**src/rtl/burst_pkg.sv**
```systemverilog
// Shared definitions for the burst_buffer / burst_serializer pair:
// the two-state sequencer encoding and the word-index counter width.
package burst_pkg;

    typedef enum logic {
        IDLE  = 1'b0,
        SHIFT = 1'b1
    } burst_state_e;

    // Width of a counter indexing n words; never narrower than one bit.
    function automatic int cnt_width(input int n);
        return (n > 1) ? $clog2(n) : 1;
    endfunction

endpackage

```
**src/rtl/burst_hold_stage.sv**
```systemverilog
// One-burst holding register with a valid flag. The owner raises load to
// capture a burst (only while empty) and take to release it (only while full).
module burst_hold_stage #(
    parameter int M         = 5,
    parameter int PRECISION = 5
) (
    input  logic                          clk,
    input  logic                          clr,
    input  logic                          load,
    input  logic [M-1:0][PRECISION-1:0]   load_data,
    input  logic                          take,
    output logic                          hold_valid,
    output logic [M-1:0][PRECISION-1:0]   hold_data
);

    // Capture on load, empty on take; load wins if both are ever seen.
    always_ff @(posedge clk or posedge clr) begin
        if (clr) begin
            hold_valid <= 1'b0;
            hold_data  <= '0;
        end else if (load) begin
            hold_valid <= 1'b1;
            hold_data  <= load_data;
        end else if (take) begin
            hold_valid <= 1'b0;
        end
    end

endmodule

```
**src/rtl/burst_serializer.sv**
```systemverilog
// Parallel-to-serial burst converter: emits M words per accepted burst,
// index 0 first, with a one-burst hold stage so bursts stream back to back.
// Optional macro BURST_SERIALIZER_LAST_EN adds the registered out_last flag.
module burst_serializer
    import burst_pkg::*;
#(
    parameter int M         = 5,
    parameter int PRECISION = 5
) (
    input  logic                          clk,
    input  logic                          clr,
    input  logic                          ce,
    input  logic [M-1:0][PRECISION-1:0]   data_in,
    input  logic                          in_valid,
    output logic                          in_ready,
    output logic [PRECISION-1:0]          data_out,
`ifdef BURST_SERIALIZER_LAST_EN
    output logic                          out_last,
`endif
    output logic                          out_valid
);

    localparam int            CW   = cnt_width(M);
    localparam logic [CW-1:0] LAST = CW'(M - 1);

    burst_state_e                 state, state_n;
    logic [CW-1:0]                cnt, cnt_n, cnt_inc;
    logic [M-1:0][PRECISION-1:0]  sh, sh_n;
    logic [PRECISION-1:0]         dout_n;
    logic                         ov_n;
    logic                         accept;
    logic                         hold_load, hold_take, hold_valid;
    logic [M-1:0][PRECISION-1:0]  hold_data;

    assign in_ready = ~hold_valid;
    assign accept   = in_valid & in_ready & ce;
    assign cnt_inc  = cnt + CW'(1);

    burst_hold_stage #(.M(M), .PRECISION(PRECISION)) u_hold (
        .clk        (clk),
        .clr        (clr),
        .load       (hold_load),
        .load_data  (data_in),
        .take       (hold_take),
        .hold_valid (hold_valid),
        .hold_data  (hold_data)
    );

    // Next-state and output selection; everything holds when ce is low.
    always_comb begin
        state_n   = state;
        cnt_n     = cnt;
        sh_n      = sh;
        dout_n    = data_out;
        ov_n      = out_valid;
        hold_load = 1'b0;
        hold_take = 1'b0;
        if (ce) begin
            case (state)
                IDLE: begin
                    if (accept) begin
                        state_n = SHIFT;
                        cnt_n   = '0;
                        sh_n    = data_in;
                        dout_n  = data_in[0];
                        ov_n    = 1'b1;
                    end
                end
                SHIFT: begin
                    if (cnt != LAST) begin
                        cnt_n     = cnt_inc;
                        dout_n    = sh[cnt_inc];
                        ov_n      = 1'b1;
                        hold_load = accept;
                    end else if (hold_valid) begin
                        // Held burst takes priority; in_ready is low so no accept races it.
                        sh_n      = hold_data;
                        cnt_n     = '0;
                        dout_n    = hold_data[0];
                        ov_n      = 1'b1;
                        hold_take = 1'b1;
                    end else if (accept) begin
                        // Hold empty at the last word: load straight through, no bubble.
                        sh_n   = data_in;
                        cnt_n  = '0;
                        dout_n = data_in[0];
                        ov_n   = 1'b1;
                    end else begin
                        state_n = IDLE;
                        ov_n    = 1'b0;
                    end
                end
                default: state_n = IDLE;
            endcase
        end
    end

    // State, counter, shift register and registered outputs.
    always_ff @(posedge clk or posedge clr) begin
        if (clr) begin
            state     <= IDLE;
            cnt       <= '0;
            sh        <= '0;
            data_out  <= '0;
            out_valid <= 1'b0;
        end else begin
            state     <= state_n;
            cnt       <= cnt_n;
            sh        <= sh_n;
            data_out  <= dout_n;
            out_valid <= ov_n;
        end
    end

`ifdef BURST_SERIALIZER_LAST_EN
    // Flag the word emitted at the final index of each burst.
    always_ff @(posedge clk or posedge clr) begin
        if (clr) begin
            out_last <= 1'b0;
        end else if (ce) begin
            out_last <= ov_n && (cnt_n == LAST);
        end
    end
`endif

endmodule

```
**config.mk**
```make
export PLATFORM = asap7
export DESIGN_NAME = burst_serializer
export DESIGN_NICKNAME = d
export VERILOG_FILES = /design/src/rtl/burst_pkg.sv /design/src/rtl/burst_hold_stage.sv /design/src/rtl/burst_serializer.sv
export SDC_FILE = /design/constraint.sdc
export NUM_CORES = 1
export LEC_CHECK = 0
export ABC_CLOCK_PERIOD_IN_PS = 190
export BUFFER_PORTS_ARGS = -buffer_cell BUFx3_ASAP7_75t_R
export CORE_ASPECT_RATIO = 0.6
export CORE_MARGIN = 1.2
export CORE_UTILIZATION = 54
export CORNER = BC
export CTS_CLUSTER_DIAMETER = 50
export CTS_CLUSTER_SIZE = 20
export DETAILED_ROUTE_END_ITERATION = 6
export GPL_ROUTABILITY_DRIVEN = 0
export PLACE_DENSITY = 0.89
export SLEW_MARGIN = 5
export SYNTH_ARGS = -nofsm -noshare
export SYNTH_HDL_FRONTEND = slang
export SYNTH_SLANG_ARGS = --single-unit
```
**constraint.sdc**
```tcl
# times in ps, capacitances in fF
create_clock -name clk -period 190 [get_ports clk]
set_input_delay 9.5 -clock clk [delete_from_list [all_inputs] [get_ports clk]]
set_output_delay 9.5 -clock clk [all_outputs]
set_load 2 [all_outputs]
```
Word level (Yosys, flattened, before mapping)
Cells that the tools add are included.
Word-level totals
  bits in registers: 61
  bits of input ports: 29
  output and inout bits: 7
  logic and storage cells: 56
Operators by class
  add/subtract/negate cells: 1
  $lt $le $gt $ge: 1
  eq/ne operators: 3
  mux-type cells: 29
  bitwise operators: 4
  reduce and logical (&&, ||, !) cells: 3
Operators by type and width (number)
  25-bit 2-to-1 mux: 3
  25-bit case mux with 2 select lines: 1
  5-bit 2-to-1 mux: 4
  5-bit binary-select mux with 3-bit select: 1
  1-bit 2-to-1 mux: 13
  5-bit case mux with 2 select lines: 1
  3-bit 2-to-1 mux: 3
  3-bit case mux with 2 select lines: 1
  3-bit by 4-bit less-than comparator with 1-bit output, second input constant: 1
  2-bit != test, second input constant: 2
  1-bit case mux with 2 select lines: 2
  2-bit AND reduction: 2
  3-bit by 1-bit adder with 3-bit output, second input constant: 1
  3-bit != test, second input constant: 1
  1-bit AND: 2
  1-bit NOT: 2
  2-bit nonzero test: 1

Longest topological paths before layout
Gate-level depths: netlist of run 1.
  word-level depth: 7
  gate-level depth with buffers: 8
  mapped depth without buffers: 5

Modules after synthesis
Synthesis of run 1 repeated with hierarchy kept, for this count alone.
Unflattened totals
  cells, all modules: 357
  area, all modules: 52.226 µm²
Modules (own cells, without submodules)
  burst_serializer: times used 1, cells each 246, area each 35.590 µm²
  burst_hold_stage: times used 1, cells each 111, area each 16.636 µm²

Worst setup path before layout of run 1
OpenSTA, ideal clock, no wires.
  path kind: register -> register
  from: register cnt[2]
  to: register sh[20] (netlist bit)
  setup time: 15.6 ps
  data arrival time: 194.0 ps
  required time: 174.4 ps
  slack: -19.6 ps
  cell stages (with the launch flop): 9
  clock period less this slack: 209.6 ps
  cells stage by stage: DFFASRHQNx1 > INVx2 > AND3x1 > BUFx3 > OA21x2 > BUFx3 > OAI21x1 > BUFx6f > AOI22x1
Between the ends
  word-level cells in the longest chain between the ends: 3
Ends and longest elaborated chain
  start: declaration: line burst_serializer.sv:27  | logic [CW-1:0] cnt, cnt_n, cnt_inc;
  start signal: assignment: line burst_serializer.sv:108  | cnt <= cnt_n;
  3-bit != test: line burst_serializer.sv:70  | if (cnt != LAST) begin
  2-bit != test (no source line)
  2-bit AND reduction (no source line)
  end signal: assignment: line burst_serializer.sv:109  | sh <= sh_n;
  end: declaration: line burst_serializer.sv:28  | logic [M-1:0][PRECISION-1:0] sh, sh_n;
No other way between the ends.
A chain may end at the register's enable or synchronous reset.

Final worst setup path of run 1
  from: register cnt[0]
  to: register u_hold.hold_data[10] (netlist bit)
Between the ends
  word-level cells in the longest chain between the ends: 4
Ends and longest elaborated chain
  3-bit != test: line burst_serializer.sv:70
  1-bit 2-to-1 mux: line burst_serializer.sv:70
  1-bit 2-to-1 mux: line burst_serializer.sv:59  | case (state)
  1-bit 2-to-1 mux: line burst_serializer.sv:58  | if (ce) begin
  end signal: assignment: line burst_hold_stage.sv:23  | hold_data <= load_data;
  end: declaration: line burst_hold_stage.sv:13  | output logic [M-1:0][PRECISION-1:0] hold_data
No other way between the ends.

==> impl_metrics.yaml, run 1 <==
logic_synthesis:
  synth_common_cells: "61 x DFFASRHQNx1, 47 x INVx1, 36 x NAND2x1"
  synthTopCellsByArea: "DFFASRHQNx1 48%, OA21x2 7.5%, NAND2x1 6.6%"
  seq_area_frac_synth_pct: 48.5
  synth_top_area_share_pct: 48.5
  avgSynthCellArea_um2: 0.148
  yosysMostFrequentCell: "DFFASRHQNx1"
  synth.ff_latch_count: 61
  synth_area_leader_cell: "DFFASRHQNx1"
  syn_inst: 323
  ys_warn_count: 1
  synth-main-ff-cell: "DFFASRHQNx1"
  postSynth.asyncResetShare_pct: 100
  ys_types: 26
  synth_area_um2: 47.7
worst_setup_path:
  r2r_cells: 6
  critPathKind: "reg -> reg"
  arrival_ps: 223
  rrSetupSlack_ps: 0.2
  start_kind: "register"
  cp.required_ps: 223
  worstSetupEndpointType: "register"
  critPathMaxFanout: 22
route:
  drt-m2-wl_um: 403
  drtIter0Drc: 120
  wirelength_um: 1060
  via_per_inst: 6.95
  routed-wl-m3_um: 498
  drt.antenna.violating_nets: 0
  wl_per_cell_um: 1.86
  wl_m4_um: 128
  route.detailed.drc: 0
  first_pass_iters: 4
  vias: 3952
sta:
  rsz0062_at_grt: "true"
  setup_ws_ps: 0.203
  fmax_ghz: 5.27
  setup_viol: 0
  finalCritPeriodShare_pct: 99.9
  clock_skew_ps: 2.79
  setup_tns_ps: 0
  maxSlewHeadroom_pct: 69.7
  max_slew.worst_pin.slew_ps: 97.0
  hold_viol: 0
  period_minus_slack_ps: 190
  slew_violations: 0
final_layout:
  syn_to_final_growth_pct: 34.2
  fin_nets: 541
  antenna_cells: 0
  drive_gt1_share_pct: 44.1
cts:
  clk_latency_ps: 46
  cts_tree: "done"
  htree_levels: 3
  cts_max_path_buffers: 2
  cts.sinks: 61
  clockRootBuffer: "BUFx4"
  path_clk_slew_ps: 15
  numCtsBuffers: 9
place:
  port_buffers: 35
  dpl_worst_slack_ps: 4.79
  dp_hpwl_um: 704
floorplan:
  io-pin-count: 36
  core_um2: 84.5
  rows: 26
  die_h_um: 9.68
  die_width_um: 14.5
  initial_core_util_pct: 56.4
  dieArea_um2: 141
hold_path:
  min_path_type: "in -> async"
power_and_ir_drop:
  leakagePower_nw: 41.4
  p_per_area_nw_per_um2: 13900
  peakVddDrop_uv: 3640
global_route:
  grt_max_degree: 29
  grt_pass1_wl_um: 1710
  grt_usage_pct: 9.62
  globalRoute.totalOverflow: 0
  grt_pass1_vias: 3611
run:
  drv_cap: 0
outcome:
  status: "complete, no violations"
cell type report:
type                    count  area [µm²]
tie cells                  61        2.67
multi-input cells         187        20.5
inverters                  48        2.13
well taps                  52        1.52
fillers                   431        20.5
repair buffers            144        12.2
clock inverters             2       0.160
flip-flops and latches     61        23.1
clock buffers              14        1.75
registers in the layout, indices dropped and copies added, names as in the netlist:
signal,count
cnt,3
data_out,5
out_valid,1
sh,25
state,1
u_hold.hold_data,25
u_hold.hold_valid,1
repair_timing:
action / in CTS / in global routing
setup buffers: 0 / 6
resized for setup: 0 / 6
hold buffers: 77 / 0
endpoints found under the hold margin: 82 / 0
endpoints found under the setup margin: 0 / 43
metal layers:
| metal | part of all wire (%) | track usage, % |
|---|---|---|
| M2 | 38 | 22.7 |
| M3 | 47 | 18.1 |
| M4 | 12 | 3.58 |
| M5 | 2.6 | 2.74 |
| M6 | 0 | 0 |
| M7 | 0 | 0 |
where the power goes:
part	total [mW]	switching (mW)	internal, mW
registers	0.383	0	0.383
logic	0.0943	0.0486	0.0456
clock network	0.412	0.182	0.231
path summary, 6_finish.rpt:
kind                             from              endpoint
max                            cnt[0]  u_hold.hold_data[10]
min                               clr  u_hold.hold_data[14]
max reg2reg                    cnt[0]  u_hold.hold_data[10]
min reg2reg                     sh[7]                 sh[7]
max in group asynchronous         clr                sh[20]
min in group clk           data_in[3]                 sh[3]
cell usage in the layout (no fill, tap or decap), drive strengths merged:
| master | n |
|---|---|
| AND2 | 4 |
| AND3 | 6 |
| AO21 | 8 |
| AO22 | 5 |
| AO32 | 25 |
| AOI22 | 20 |
| BUF | 158 |
| DFFASRHQN | 61 |
| INV | 50 |
| NAND2 | 36 |
| NAND3 | 1 |
| NOR2 | 4 |
| OA21 | 35 |
| OA211 | 12 |
| OA22 | 4 |
| OA222 | 2 |
| OA33 | 1 |
| OAI21 | 5 |
| OAI22 | 4 |
| OR2 | 5 |
| OR3 | 7 |
| OR4 | 3 |
| TIEHI | 61 |
critical path, cell delays in order (launching register included):
cell and delay [ps]:
DFFASRHQNx1 47, BUFx3 20, AND3x2 17, OR3x2 33
BUFx12f 19, NAND2x1 12, OA21x2 17
through the flow:
stage | power, mW | util [%] | instances | instance area, µm² | hold WS, ps
detailed placement | 0.451 | 65.6 | 470 | 55.5 | 26.0
finish | 0.889 | 75.8 | 569 | 64.0 | 0.176
CTS | 0.888 | 74.5 | 563 | 63.0 | 0.264
global placement | 0.450 | 65.6 | 470 | 55.5 | 25.9
floorplan | 0.426 | - | 383 | 50.6 | 14.4
global route | 0.910 | 75.8 | 569 | 64.0 | 0.337
cells by family (layout without fill, tap and decap cells):
logic type | count (synthesis) | in the layout | synth area share, %
AO/OA/AOI/OAI | 121 | 121 | 30.2
buffers and inverters | 74 | 208 | 8.89
flip-flops | 61 | 61 | 48.5
other | 1 | 61 | 0.0917
AND/OR/NAND/NOR | 66 | 66 | 12.3
Note: power is estimated with default switching activity, not from simulation.
==> run 2, diff against run 1 <==
--- a/config.mk
+++ b/config.mk
@@ -17,4 +17,5 @@
 export GPL_ROUTABILITY_DRIVEN = 0
 export PLACE_DENSITY = 0.89
+export RECOVER_POWER = 50
 export SLEW_MARGIN = 5
 export SYNTH_ARGS = -nofsm -noshare
==> constraint.sdc (replaced) <==
# times in ps, capacitances in fF
create_clock -name clk -period 190 [get_ports clk]
set_input_delay 38 -clock clk [delete_from_list [all_inputs] [get_ports clk]]
set_output_delay 38 -clock clk [all_outputs]
set_load 2 [all_outputs]
==> run 2 against run 1 <==
Net effect:
- the run now ends with negative setup slack unresolved
- combinational power shrank 40%
- sequential power hardly changed
- power fell by 8.1%
- sequential share of layout area increased by 4.5 points
- global-route usage fell by 0.93 points
- clock-buffer cell count fell by 3
- largest power group is now sequential cells
- non-clock buffer count fell by 85
- routed wire length decreased by 8.2%
- die area stayed put
==> impl_metrics.yaml, run 2 (synthesis results as in run 1) <==
route:
  route.detailed.drc: 0
  wirelength_um: 972
  vias: 3611
  drt-m2-wl_um: 364
  via_per_inst: 7.46
  first_pass_iters: 4
  wl_m4_um: 124
  drtIter0Drc: 115
  highest_layer: "M5"
  wl_per_cell_um: 2.01
  drt.antenna.violating_nets: 0
  routed-wl-m3_um: 454
final_layout:
  fin_nets: 456
  layout.cells.non_filler: 484
  seqCellArea_um2: 23.1
  final_cell_mix: "61 x DFFASRHQNx1, 61 x TIEHIx1, 51 x BUFx3"
  antenna_cells: 0
  largestRegisters: "sh: 25 flops, u_hold.hold_data: 25 flops, data_out: 5 flops"
  utilization_pct: 67.3
  fillers: 465
  multi_input_area_um2: 20.3
  drive_gt1_share_pct: 32.4
  syn_to_final_growth_pct: 19.3
cts:
  cts.sinks: 61
  post-cts-setup-buffers: 0
  htree_levels: 3
  clk_latency_ps: 46
  path_clk_slew_ps: 17
  numCtsBuffers: 9
  cts_max_path_buffers: 2
  cts_tree: "done"
  clockRootBuffer: "BUFx4"
global_route:
  grt_usage_pct: 8.69
  globalRoute.totalOverflow: 0
  grt_max_degree: 51
  grt_pass1_vias: 3195
  grt_pass1_wl_um: 1550
worst_setup_path:
  cp.required_ps: 221
  critPathMaxFanout: 25
  start_kind: "register"
  worstSetupEndpointType: "register"
  slowest_stage: "DFFASRHQNx1"
  critPathKind: "reg -> reg"
  critical_path.cell_chain: "INVx2, AND3x2, OA21x2, OAI21x1, BUFx10, AOI22x1"
  max_stage_delay_ps: 51
  arrival_ps: 222
sta:
  hold_ws_ps: 4.84
  fmax_ghz: 5.22
  clock_skew_ps: 2.61
  slew_violations: 0
  max_slew.worst_pin.slew_ps: 182
  finalCritPeriodShare_pct: 101
  setup_viol: 5
  rsz0062_at_grt: "true"
  hold_viol: 0
  setup_ws_ps: -1.68
  setup_tns_ps: -5.23
  period_minus_slack_ps: 192
  maxSlewHeadroom_pct: 43.1
floorplan:
  die_width_um: 14.5
  rows: 26
  core_um2: 84.5
  die_h_um: 9.68
  dieArea_um2: 141
  initial_core_util_pct: 56.4
  io-pin-count: 36
power_and_ir_drop:
  clkPwrFrac_pct: 46.2
  switching_share_pct: 28.0
  p_per_area_nw_per_um2: 14400
  power_uw: 817
  p_switching_uw: 229
  internal-power_uw: 588
  leakagePower_nw: 35.8
  p_comb_share_pct: 6.9
  peakVddDrop_uv: 5270
  seqPwrFrac_pct: 46.9
run:
  drv_cap: 0
outcome:
  status: "complete, but fails checks"
  failed_checks: "negative setup slack"
place:
  dp_hpwl_um: 701
  dp.cells: 467
  port_buffers: 35
hold_path:
  min_path_type: "in -> reg"
## run 2: worst max-delay path, delay by kind of cell, from the launching register on
kind	cells	cell delay (ps)
AOI/OAI and AO/OA	3	51
DFF	1	51
buffers and inverters	2	31
and+or+nand+nor	1	28
## run 2: worst paths after layout
path,slack [ps],endpoint,depth (start not counted),startpoint
setup / recovery,-2,sh[7],6,cnt[2]
hold / removal,5,u_hold.hold_data[18],2,data_in[18]
setup reg to reg,-2,sh[7],6,cnt[2]
hold reg to reg,39,sh[6],1,sh[6]
max in group asynchronous,64,data_out[0],4,clr
min in group asynchronous,17,u_hold.hold_data[14],3,clr
## run 2: repair_timing
item	in CTS	in global routing
hold buffers	1	0
endpoints found under the setup margin	0	37
hold endpoints to repair	11	0
gates resized for setup	0	2
## run 2: power by group through the flow
stage | Sequential [mW] | Combinational [mW] | Clock (mW)
after floorplan | 0.396 | 0.0309 | 0
after global placement | 0.393 | 0.0557 | 0
after detailed placement | 0.393 | 0.0563 | 0
after CTS | 0.383 | 0.0569 | 0.379
after global routing | 0.383 | 0.0602 | 0.393
final | 0.383 | 0.0564 | 0.377
## run 2: cell type report
class / instances / share of cell area, %
clock buffers: 11 / 2.33
clock inverters: 5 / 0.692
inverters: 48 / 3.71
multi-input cells: 187 / 35.7
flip-flops and latches: 61 / 40.6
well taps: 52 / 2.66
tie cells: 61 / 4.69
repair buffers: 59 / 9.61
## run 2: per-stage QoR
| step | setup WS (ps) | cell area [µm²] |
|---|---|---|
| after global routing | -2.79 | 56.9 |
| after global placement | 9.31 | 55.2 |
| after CTS | 1.97 | 56.9 |
| final | -1.68 | 56.9 |
| after detailed placement | 5.69 | 55.2 |
| after floorplan | -15.5 | 50.6 |
## run 2: routing by layer
metal / vias up / GRT usage [%]
M6: 0 / 0
M1: 1289 / -
M7: - / 0
M5: 0 / 2.34
M2: 1990 / 21.1
M4: 33 / 2.77
M3: 299 / 16.3
==> run 3, diff against run 2 <==
REMOVE_ABC_BUFFERS = 1   (was unset)
TNS_END_PERCENT = 10   (was unset)
==> run 3 against run 2 <==
Net effect:
- final area is 1.6% higher
- via count is 0.33% higher
- largest power group is now clock
- die area stayed put
- clock power is 6.4% higher
- the run still ends with negative setup slack unresolved
==> impl_metrics.yaml, run 3 (synthesis results as in run 1) <==
outcome:
  status: "complete, but fails checks"
  failed_checks: "negative setup slack"
worst_setup_path:
  critPathMaxFanout: 17
  slowest_stage: "DFFASRHQNx1"
  critPathKind: "reg -> reg"
  start_kind: "register"
  timing.critical_path.buf_inv: 1
  cp_top_family: "simple AND/OR/NAND/NOR gates"
  arrival_ps: 223
  worstSetupEndpointType: "register"
  critical_path.cell_chain: "AND3x4, OR3x1, BUFx10, NAND2x2, OA21x2"
  max_stage_delay_ps: 53
  cp.required_ps: 222
floorplan:
  io-pin-count: 36
  initial_core_util_pct: 56.4
  die_width_um: 14.5
  dieArea_um2: 141
  core_um2: 84.5
  die_h_um: 9.68
  rows: 26
cts:
  path_clk_slew_ps: 15
  cts_hold_buf: 0
  htree_levels: 3
  numCtsBuffers: 9
  clk_latency_ps: 46
  cts_tree: "done"
  cts.sinks: 61
  clockRootBuffer: "BUFx4"
  cts_max_path_buffers: 2
final_layout:
  syn_to_final_growth_pct: 21.2
  fin_nets: 461
  final_cell_mix: "61 x DFFASRHQNx1, 61 x TIEHIx1, 56 x BUFx3"
  seqCellArea_um2: 23.1
  utilization_pct: 68.4
  drive_gt1_share_pct: 34.3
  multi_input_area_um2: 20.7
  largestRegisters: "sh: 25 flops, u_hold.hold_data: 25 flops, data_out: 5 flops"
  antenna_cells: 0
  fillers: 442
sta:
  rsz0062_at_grt: "true"
  hold_viol: 0
  fmax_ghz: 5.24
  slew_violations: 0
  hold_ws_ps: 5.21
  setup_ws_ps: -1.01
  finalCritPeriodShare_pct: 101
  setup_tns_ps: -1.65
  period_minus_slack_ps: 191
  setup_viol: 3
  maxSlewHeadroom_pct: 67.6
  clock_skew_ps: 2.71
  max_slew.worst_pin.slew_ps: 104
power_and_ir_drop:
  power_uw: 841
  clkPwrFrac_pct: 47.7
  peakVddDrop_uv: 4040
  p_per_area_nw_per_um2: 14600
  leakagePower_nw: 36.9
  p_comb_share_pct: 6.8
  p_switching_uw: 203
  switching_share_pct: 24.1
  internal-power_uw: 638
  seqPwrFrac_pct: 45.6
global_route:
  grt_pass1_vias: 3216
  grt_pass1_wl_um: 1580
  grt_max_degree: 34
  globalRoute.totalOverflow: 0
  grt_usage_pct: 8.92
hold_path:
  min_path_type: "in -> reg"
route:
  wl_per_cell_um: 2.06
  first_pass_iters: 4
  vias: 3623
  wirelength_um: 1000
  wl_m4_um: 152
  routed-wl-m3_um: 440
  drt-m2-wl_um: 386
  drtIter0Drc: 69
  via_per_inst: 7.44
  route.detailed.drc: 0
  drt.antenna.violating_nets: 0
  highest_layer: "M5"
place:
  port_buffers: 35
  dp_hpwl_um: 713
run:
  drv_cap: 0
[run 3: cell types whose count changed in the layout (fill, tap and decap cells not counted), moves of 4 or more]
| cell | change |
|---|---|
| NAND2x2 | +5 |
| BUFx3 | +5 |
| NAND2x1 | -5 |
| INVx3 | -4 |
[run 3: final timing paths]
check	to	slack, ps	from	depth (start not counted)
min in group asynchronous	sh[6]	15	clr	2
min	u_hold.hold_data[17]	5	data_in[17]	2
max reg2reg	u_hold.hold_data[10]	-1	cnt[1]	5
min reg2reg	sh[12]	39	sh[12]	1
max in group asynchronous	data_out[3]	87	clr	3
max	u_hold.hold_data[10]	-1	cnt[1]	5
[run 3: cell type report]
class / instances / area share [%]
Sequential cell: 61 / 40.0
Timing Repair Buffer: 64 / 10.1
Inverter: 48 / 3.68
Tie cell: 61 / 4.62
Clock buffer: 14 / 3.13
Multi-Input combinational cell: 187 / 35.8
Tap cell: 52 / 2.62
[run 3: per-layer routing]
metal | GRT usage (%) | vias up
M1 | - | 1297
M2 | 22.2 | 1987
M3 | 15.7 | 308
M4 | 3.52 | 31
M5 | 2.31 | 0
M6 | 0 | 0
M7 | 0 | -
[run 3: repair_timing]
item                                    in CTS  in global routing
resized for setup                            1                  8
setup buffers                                1                  4
gates cloned                                 0                  1
endpoints found under the setup margin      10                 42
pin swaps                                    0                  6
[run 3: power by group through the flow]
stage	Sequential (mW)	Combinational, mW	Clock [mW]
floorplan	0.396	0.0275	0
global placement	0.393	0.0568	0
detailed placement	0.393	0.0574	0
CTS	0.383	0.0575	0.404
global route	0.383	0.0609	0.417
finish	0.383	0.0568	0.401
[run 3: metrics by stage]
step           setup slack, ps  instance area (µm²)  std cells
3_3_place_gp              5.53                 55.1        467
3_5_place_dp             0.222                 55.1        467
2_1_floorplan             -119                 48.2        357
6_report                 -1.01                 57.8        487
4_1_cts                   2.45                 57.1        482
5_1_grt                  -4.27                 57.8        487
